<file path="src/rtl/cla_pkg.sv">
// cla_pkg: constants, block-count helper and result types
// shared by the carry-lookahead add/subtract family.
package cla_pkg;

  localparam int BLOCK_SIZE = 4;
  localparam int RESULT_W   = 32;

  function automatic int num_blocks(input int width);
    return width / BLOCK_SIZE;
  endfunction

  typedef struct packed {
    logic bout;
    logic ovf;
    logic zero;
  } cla_flags_t;

  // Full result beat at the default operand width.
  typedef struct packed {
    logic [RESULT_W-1:0] diff;
    cla_flags_t          flags;
  } cla_result_t;

endpackage

</file>
<file path="src/rtl/cla_4bit.sv">
// cla_4bit: 4-bit carry-lookahead block with block
// propagate/generate outputs for a second-level lookahead.
module cla_4bit (
  input  logic [3:0] a,
  input  logic [3:0] b,
  input  logic       cin,
  output logic [3:0] sum,
  output logic       p,
  output logic       g
);

  logic [3:0] pi;
  logic [3:0] gi;
  logic [3:0] c;

  assign pi = a ^ b;
  assign gi = a & b;

  assign c[0] = cin;
  assign c[1] = gi[0] | (pi[0] & cin);
  assign c[2] = gi[1] | (pi[1] & gi[0])
              | (pi[1] & pi[0] & cin);
  assign c[3] = gi[2] | (pi[2] & gi[1])
              | (pi[2] & pi[1] & gi[0])
              | (pi[2] & pi[1] & pi[0] & cin);

  assign sum = pi ^ c;
  assign p   = &pi;
  assign g   = gi[3]
             | (pi[3] & gi[2])
             | (pi[3] & pi[2] & gi[1])
             | (pi[3] & pi[2] & pi[1] & gi[0]);

endmodule

</file>
<file path="src/rtl/pipelined_cla_subtractor.sv">
// pipelined_cla_subtractor: two-stage CLA computing A - B - Bin
// with valid/ready on both ends and borrow/overflow/zero flags.
module pipelined_cla_subtractor
  import cla_pkg::*;
#(
  parameter int WIDTH      = 32,
  parameter int BLOCK_SIZE = 4
) (
  input  logic             clk,
  input  logic             reset,
  input  logic             in_valid,
  output logic             in_ready,
  input  logic [WIDTH-1:0] A,
  input  logic [WIDTH-1:0] B,
  input  logic             Bin,
  output logic             out_valid,
  input  logic             out_ready,
  output logic [WIDTH-1:0] Diff,
  output logic             Bout,
  output logic             Ovf,
  output logic             Zero
);

  localparam int NB = num_blocks(WIDTH);

  if ((WIDTH % BLOCK_SIZE) != 0 ||
      BLOCK_SIZE != cla_pkg::BLOCK_SIZE) begin : g_bad_cfg
    $fatal(1, "WIDTH must be a multiple of a 4-bit block");
  end

  typedef struct packed {
    logic [WIDTH-1:0] a;
    logic [WIDTH-1:0] nb;
    logic             cin;
    logic [NB-1:0]    p;
    logic [NB-1:0]    g;
    logic             a_msb;
    logic             b_msb;
  } s1_t;

  logic       s1_valid;
  s1_t        s1;
  s1_t        s1_d;
  logic       s2_adv;
  logic       accept;
  cla_flags_t flags_q;
  cla_flags_t flags_c;

  logic [WIDTH-1:0] nb_in;
  logic [NB-1:0]    pg_p;
  logic [NB-1:0]    pg_g;
  logic [NB:0]      carry;
  logic [WIDTH-1:0] diff_c;

  assign s2_adv   = s1_valid & (~out_valid | out_ready);
  assign in_ready = ~s1_valid | s2_adv;
  assign accept   = in_valid & in_ready;

  assign nb_in = ~B;

  // Stage 1: block P/G only; the carry-in is resolved next cycle.
  for (genvar i = 0; i < NB; i++) begin : g_pg
    logic [3:0] sum_unused;
    cla_4bit u_pg (
      .a   (A[i*BLOCK_SIZE +: BLOCK_SIZE]),
      .b   (nb_in[i*BLOCK_SIZE +: BLOCK_SIZE]),
      .cin (1'b0),
      .sum (sum_unused),
      .p   (pg_p[i]),
      .g   (pg_g[i])
    );
  end

  always_comb begin
    s1_d       = '0;
    s1_d.a     = A;
    s1_d.nb    = nb_in;
    s1_d.cin   = ~Bin;
    s1_d.p     = pg_p;
    s1_d.g     = pg_g;
    s1_d.a_msb = A[WIDTH-1];
    s1_d.b_msb = B[WIDTH-1];
  end

  // Stage 2: block carries ripple through the registered P/G.
  assign carry[0] = s1.cin;

  for (genvar i = 0; i < NB; i++) begin : g_sum
    logic p_unused;
    logic g_unused;
    assign carry[i+1] = s1.g[i] | (s1.p[i] & carry[i]);
    cla_4bit u_sum (
      .a   (s1.a[i*BLOCK_SIZE +: BLOCK_SIZE]),
      .b   (s1.nb[i*BLOCK_SIZE +: BLOCK_SIZE]),
      .cin (carry[i]),
      .sum (diff_c[i*BLOCK_SIZE +: BLOCK_SIZE]),
      .p   (p_unused),
      .g   (g_unused)
    );
  end

  always_comb begin
    flags_c      = '0;
    flags_c.bout = ~carry[NB];
    flags_c.ovf  = (s1.a_msb != s1.b_msb) &
                   (diff_c[WIDTH-1] != s1.a_msb);
    flags_c.zero = (diff_c == '0);
  end

  always_ff @(posedge clk or negedge reset) begin
    if (!reset) begin
      s1_valid <= 1'b0;
      s1       <= '0;
    end else begin
      if (accept) begin
        s1_valid <= 1'b1;
        s1       <= s1_d;
      end else if (s2_adv) begin
        s1_valid <= 1'b0;
      end
    end
  end

  always_ff @(posedge clk or negedge reset) begin
    if (!reset) begin
      out_valid <= 1'b0;
      Diff      <= '0;
      flags_q   <= '0;
    end else begin
      if (s2_adv) begin
        out_valid <= 1'b1;
        Diff      <= diff_c;
        flags_q   <= flags_c;
      end else if (out_ready) begin
        out_valid <= 1'b0;
      end
    end
  end

  assign Bout = flags_q.bout;
  assign Ovf  = flags_q.ovf;
  assign Zero = flags_q.zero;

endmodule
</file>
<file path="config.mk">
export PLATFORM = ihp-sg13g2
export DESIGN_NAME = pipelined_cla_subtractor
export DESIGN_NICKNAME = d
export VERILOG_FILES = /design/src/rtl/cla_pkg.sv /design/src/rtl/cla_4bit.sv /design/src/rtl/pipelined_cla_subtractor.sv
export SDC_FILE = /design/constraint.sdc
export NUM_CORES = 1
export LEC_CHECK = 0
export BUFFER_PORTS_ARGS = -buffer_cell sg13g2_buf_1
export CAP_MARGIN = 20
export CORE_UTILIZATION = 60
export CTS_CLUSTER_SIZE = 4
export DETAILED_ROUTE_END_ITERATION = 7
export GPL_ROUTABILITY_DRIVEN = 0
export GPL_TIMING_DRIVEN = 0
export PLACE_DENSITY = 0.85
export SYNTH_ARGS = -nofsm -noshare
export SYNTH_HDL_FRONTEND = slang
export SYNTH_SLANG_ARGS = --single-unit
</file>
<file path="constraint.sdc">
create_clock -name clk -period 3.9 [get_ports clk]
set_input_delay 0.78 -clock clk [delete_from_list [all_inputs] [get_ports clk]]
set_output_delay 0.78 -clock clk [all_outputs]
set_load 0.01 [all_outputs]
</file>
==> flow_metrics.py, run 1 <==
metrics = {
    "outcome": {
        "status": "complete, but fails checks",
        "violations": "max-fanout violations",
    },
    "place": {
        "hpwl_um": 22000,
        "dp_slack_ps": 1510,
        "io_buffers": 105,
        "dpl.cell_count": 899,
    },
    "timing": {
        "rsz0062_at_grt": "no",
        "fin_skew_ps": 6.56,
        "whs_ps": 286,
        "finalSetupViolCount": 0,
        "clock.fmax_mhz": 451,
        "drv_fanout": 1,
        "slew_headroom_pct": 86.1,
        "hold_viol": 0,
        "fin_ws_ps": 1680,
        "period_share_pct": 56.9,
        "tightest_slew_ps": 349,
        "drv_slew": 0,
        "post-route-min-period_ps": 2220,
        "setup_tns_ps": 0,
    },
    "global_route": {
        "antenna_found_initial": 0,
        "grt-busiest-layer": "Metal2",
        "use_metal3_pct": 17.6,
        "grtUsagemetal4_pct": 0.785,
        "grt_util_metal2_pct": 34.4,
        "track_usage_pct": 12.7,
        "grt_max_degree": 17,
        "globalRouteOverflowTotal": 0,
        "grt_pass1_wl_um": 45300,
        "grt_pass1_vias": 6250,
    },
    "power": {
        "ir_drop_mv": 3.04,
        "p_int_mw": 3.55,
        "seq_power_share_pct": 45.0,
        "sw_frac_of_total_pct": 23.8,
        "p_clk_share_pct": 36.7,
        "p_sw_mw": 1.11,
        "p_leak_nw": 437,
        "power.total_mw": 4.66,
        "p_comb_share_pct": 18.3,
        "power_density_nw_per_um2": 312,
    },
    "die": {
        "ios": 106,
        "core_area_um2": 19900,
        "die-width_um": 178,
        "initial_core_util_pct": 61.7,
        "taps": 0,
        "die_area_um2": 31700,
        "die_y_um": 178,
        "rows": 37,
    },
    "setup_path": {
        "cp.arrival_ps": 2440,
        "r2r_setup_slack_ps": 1680,
        "startpoint_type": "flip-flop",
        "r2r-end": "Zero$_DFFE_PN0P_",
        "r2r_cells": 12,
        "reg2reg_from": "carry[0]$_DFFE_PN0P_",
        "critPathRequiredTime_ps": 4120,
        "path_max_fanout": 8,
        "critPathKind": "reg2reg",
        "crit_path_end_kind": "flip-flop",
    },
    "finish": {
        "register_area_um2": 5830,
        "layout.cells.non_filler": 957,
        "n_antenna_cell": 0,
        "multi_input_area_um2": 5870,
        "nets": 1019,
        "drive_gt1_share_pct": 7.11,
        "synthToLayoutAreaGrowth_pct": 21.5,
        "nFillCells": 798,
    },
    "clock_tree": {
        "cts_htree_levels": 5,
        "cts.path.max_buffers": 3,
        "clock_latency_ps": 360,
        "cts_sinks": 119,
        "postCtsSetupRepairBufs": 0,
        "cts_buffers": 49,
        "cts_resized": 0,
        "cts_tree": "done",
        "path_clk_slew_ps": 20,
        "cts_hold_buf": 0,
        "clockRootBuffer": "buf_8",
    },
    "hold_path": {
        "min_from": "Diff[23]$_DFFE_PN0P_",
        "hp-class": "reg2reg",
        "holdPathStages": 2,
        "holdPathEnd": "Diff[23]$_DFFE_PN0P_",
    },
    "routing": {
        "drc": 0,
        "wl_um": 29400,
        "dr.pass1.iters": 5,
        "drt_iter0_drc": 512,
        "vias": 6414,
        "post_drt_via_cell_ratio": 6.70,
        "ant_nets": 0,
        "routedWlPerCell_um": 30.8,
    },
    "synth": {
        "synth_area_leaders": "dfrbpq_1 (47%), o21ai_1 (8.3%), xnor2_1 (8.0%)",
        "yosysUniqueCellTypes": 34,
        "yosysSeqAreaShare_pct": 47.4,
        "synth_seq_cells": 119,
        "syn_nets": 817,
        "synth_top_area_share_pct": 47.4,
        "syn-instance-count": 748,
        "yosys_warnings": 1,
        "synthesis.area_um2": 12300,
        "avgSynthCellArea_um2": 16.4,
        "synthFlopType": "dfrbpq_1",
        "yosys.area.top_type": "dfrbpq_1",
    },
    "job": {
        "maxCapViolCount": 0,
    },
}
-- worst max-delay path, cell delays in order (launching register included) --
cell      delay, ps
dfrbpq_1        180
buf_8            90
a21o_1          130
buf_8           100
a221oi_1        180
buf_4           190
o21ai_1         120
xnor2_1         190
nand4_1         170
nor4_1          210
nand4_1         210
or4_1           230
o21ai_1         100
-- stage by stage --
step,cell area [um^2],util [%]
final,14900,74.9
after global routing,14900,74.9
after CTS,14900,74.9
after detailed placement,13400,67.1
after global placement,13100,65.5
after floorplan,12300,-
-- layout by cell type, fill, tap and decap left out, types with 10 or more instances in the layout --
cell      synthesis  routed
buf_8             7      40
buf_16            0      16
inv_1            21      30
nand3_1          21      21
a21oi_1          27      27
o21ai_1         113     113
buf_1            36     187
nand2_1         107     107
mux2_1           34      34
nor3_1           14      14
nor2_1           39      39
xnor2_1          68      68
and3_1           10      10
nand2b_1         17      17
and2_1           16      16
dfrbpq_1        119     119
nand4_1          12      12
xor2_1           19      19
-- cell type report --
cell class / instances / area share, %
buffer: 47 / 3.21
clock buffer: 49 / 10.1
clock inverter: 9 / 0.328
inverter: 21 / 0.765
multi-input combinational: 561 / 39.3
sequential: 119 / 39.0
timing repair buffer: 151 / 7.33
-- cell usage after synthesis (2+ instances only) --
cell      count
inv_1        21
buf_4         3
or4_2         3
nor3_1       14
a21o_1        8
xor2_1       19
xnor2_1      68
and2_1       16
nor2b_1       8
nand3_1      21
a221oi_1      9
nor2_1       39
nor4_2        2
a22oi_1       6
nor4_1        9
nand4_1      12
nand3b_1      2
nand2_1     107
nand2b_1     17
a21oi_1      27
dfrbpq_1    119
mux2_1       34
or2_1         9
o21ai_1     113
buf_1        36
or3_1         2
or4_1         2
buf_8         7
and3_1       10
-- power groups by stage --
stage	clock network [mW]	registers, mW	logic, mW
floorplan	0	2.10	0.499
global placement	0	2.11	0.775
detailed placement	0	2.11	0.826
CTS	1.71	2.10	0.848
global route	1.78	2.12	0.932
finish	1.71	2.10	0.856
-- routing by layer --
metal / vias up / routed length, um
Metal2: 2990 / 15600
Metal4: 0 / 2100
Metal1: 3089 / -
Metal5: - / 0
Metal3: 335 / 11700
-- worst max-delay path by stage --
stage | start | end | slack [ps]
floorplan | out_ready | Zero$_DFFE_PN0P_ | 1890
global placement | reset | s1[78]$_DFFE_PN0P_ | 160
detailed placement | out_ready | s1[77]$_DFFE_PN0P_ | 1510
CTS | carry[0]$_DFFE_PN0P_ | Zero$_DFFE_PN0P_ | 1740
global route | carry[0]$_DFFE_PN0P_ | Zero$_DFFE_PN0P_ | 1610
finish | carry[0]$_DFFE_PN0P_ | Zero$_DFFE_PN0P_ | 1680
-- sequential cells by signal, summed over array words and instances (netlist names) --
name and flops:
s1 81, Zero 1, Ovf 1, out_valid 1
Diff 32, s1_valid 1, carry 1, Bout 1
-- logic make-up after synthesis --
kind of cell    count (synthesis)  synth area share [%]
flops                         119                  47.4
compound gates                164                  12.9
xor+xnor                       87                  10.3
mux                            35                  5.18
simple gates                  275                  19.4
buf+inv                        68                  4.83
Note: power is estimated with default switching activity, not from simulation.
==> run 2, diff against run 1 <==
Settings changed: CORE_UTILIZATION 60 to 52, PLACE_DENSITY 0.85 to 0.78.
Clock period 3.9 ns to 1.9 ns, I/O delays scaled along.
==> run 2 against run 1 <==
Net effect:
- die area is 12% higher
- sequential power grew 100%
- critical path type unchanged
- design area up 0.85%
- routed wire length down 6.5%
- critical endpoint unchanged
- global-route usage fell by 2.4 points
- maximum frequency grew 16%
- hold slack worse by 100 ps
- sequential share of layout area shrank 0.27 points
- the run ends with max-fanout violations, negative setup slack unresolved
- via count down 5.8%
- count of clock-buffer cells in the layout unchanged
==> flow_metrics.py, run 2 (same netlist as run 1, synthesis figures left out) <==
metrics = {
    "timing": {
        "drv_fanout": 1,
        "hold_viol": 0,
        "fin_skew_ps": 7.72,
        "post-route-min-period_ps": 1920,
        "clock.fmax_mhz": 521,
        "tightest_slew_ps": 299,
        "fin_ws_ps": -18.7,
        "period_share_pct": 101,
        "setup_tns_ps": -18.7,
        "whs_ps": 184,
        "finalSetupViolCount": 1,
        "slew_headroom_pct": 88.1,
        "drv_slew": 0,
        "rsz0062_at_grt": "yes",
    },
    "setup_path": {
        "crit_path_end_kind": "flip-flop",
        "critPathKind": "reg2reg",
        "path_max_fanout": 3,
        "cp_cell_sequence": "a21o_1 -> buf_2 -> a21o_1 -> xnor2_1 -> nor4_1 -> nand4_1 -> nor4_2 -> nand4_1 -> or4_1 -> o21ai_1",
        "max_stage_delay_ps": 220,
        "critPathSlowestCell": "nor4_1",
        "r2r_cells": 10,
        "critPathRequiredTime_ps": 2140,
        "startpoint_type": "flip-flop",
        "cp.arrival_ps": 2150,
    },
    "clock_tree": {
        "path_clk_slew_ps": 20,
        "clockRootBuffer": "buf_8",
        "cts_hold_buf": 0,
        "cts.path.max_buffers": 3,
        "clock_latency_ps": 370,
        "cts_buffers": 49,
        "cts_htree_levels": 5,
        "cts_tree": "done",
        "cts_sinks": 119,
    },
    "finish": {
        "final_cell_mix": "buf_1 (202), dfrbpq_1 (114), o21ai_1 (113), nand2_1 (107), xnor2_1 (68)",
        "synthToLayoutAreaGrowth_pct": 22.6,
        "drive_gt1_share_pct": 8.11,
        "largest_reg_flops": 81,
        "n_antenna_cell": 0,
        "top_regs": "s1 x81, Diff x32",
        "top_register": "s1",
        "layout_commonest_cell": "buf_1",
        "design_area_um2": 15100,
        "nets": 1036,
    },
    "routing": {
        "drc": 0,
        "wl_um": 27500,
        "vias": 6040,
        "dr.pass1.iters": 4,
        "post_drt_via_cell_ratio": 6.20,
        "routedWlPerCell_um": 28.2,
        "drt_iter0_drc": 385,
        "ant_nets": 0,
    },
    "place": {
        "hpwl_um": 21000,
        "post_dp_cell_area_um2": 13400,
        "io_buffers": 105,
        "dp_slack_ps": -179,
    },
    "power": {
        "sw_frac_of_total_pct": 23.5,
        "ir_drop_mv": 8.79,
        "power_density_nw_per_um2": 635,
        "p_clk_share_pct": 36.7,
        "p_int_mw": 7.32,
        "power.total_mw": 9.58,
        "p_leak_nw": 615,
        "p_comb_share_pct": 18.5,
        "p_sw_mw": 2.25,
        "seq_power_share_pct": 44.8,
    },
    "die": {
        "core_area_um2": 23200,
        "die_area_um2": 35600,
        "rows": 40,
        "taps": 0,
        "initial_core_util_pct": 53.1,
        "die_y_um": 189,
        "die-width_um": 189,
        "ios": 106,
    },
    "job": {
        "maxCapViolCount": 0,
    },
    "hold_path": {
        "holdPathStages": 2,
        "hp-class": "in2reg",
    },
    "global_route": {
        "grt_pass1_vias": 6085,
        "grt_max_degree": 17,
        "track_usage_pct": 10.3,
        "globalRouteOverflowTotal": 0,
        "grt_pass1_wl_um": 41900,
        "antenna_found_initial": 0,
    },
    "outcome": {
        "violations": "max-fanout violations, negative setup slack",
        "status": "complete, but fails checks",
    },
}
[run 2: cell types whose count changed in the layout (fill, tap and decap cells not counted)]
cell,change
buf_4,+1
buf_8,-3
dfrbpq_2,+5
a21oi_1,-2
nor3_1,-1
nor3_2,+1
dfrbpq_1,-5
buf_1,+15
nor4_2,+1
buf_2,+4
a21oi_2,+2
nor4_1,-1
[run 2: power groups by stage]
stage | Sequential, mW | Combinational, mW | Clock [mW]
finish | 4.29 | 1.77 | 3.52
global route | 4.33 | 1.95 | 3.66
CTS | 4.28 | 1.76 | 3.52
detailed placement | 4.30 | 1.72 | 0
global placement | 4.31 | 1.64 | 0
floorplan | 4.32 | 1.02 | 0
[run 2: final timing paths]
check                                     startpoint              endpoint  slack, ps
min in group asynchronous                      reset     s1[8]$_DFFE_PN0P_        510
max in group asynchronous                      reset   Diff[0]$_DFFE_PN0P_        670
worst min-delay path                             Bin  carry[0]$_DFFE_PN0P_        180
worst max-delay path              s1[10]$_DFFE_PN0P_      Zero$_DFFE_PN0P_        -20
worst min register to register  Diff[23]$_DFFE_PN0P_  Diff[23]$_DFFE_PN0P_        280
worst max register to register    s1[10]$_DFFE_PN0P_      Zero$_DFFE_PN0P_        -20
[run 2: cell type report]
cell class                 count  area, um^2
timing repair buffer         171        1260
clock buffer                  49        1500
clock inverter                 9        49.0
fill                        1133        8080
sequential                   119        5840
inverter                      21         114
buffer                        44         408
multi-input combinational    561        5900
[run 2: per-layer routing]
layer / vias to the layer above / wire, um / GRT usage (%)
Metal5: - / 54 / 0
Metal4: 7 / 1300 / 0.326
Metal3: 186 / 11700 / 15.7
Metal2: 2747 / 14400 / 26.5
Metal1: 3100 / - / -
[run 2: stage by stage]
stage | util [%] | instances
final | 65.1 | 974
after global routing | 65.1 | 974
after global placement | 56.4 | 853
after CTS | 64.9 | 969
after floorplan | - | 748
after detailed placement | 57.9 | 900
[run 2: timing repair]
item,in CTS,in global routing
setup buffers,11,8
pin swaps,11,14
endpoints found under the setup margin,1,3
resized for setup,0,10
gates cloned,0,0
hold endpoints to repair,0,0
[run 2: worst max-delay path, delay by kind of cell, from the launching register on]
kind | cells | cell delay [ps]
simple gates | 5 | 1000
compound gates | 3 | 370
flops | 1 | 190
xor+xnor | 1 | 140
buf+inv | 1 | 110
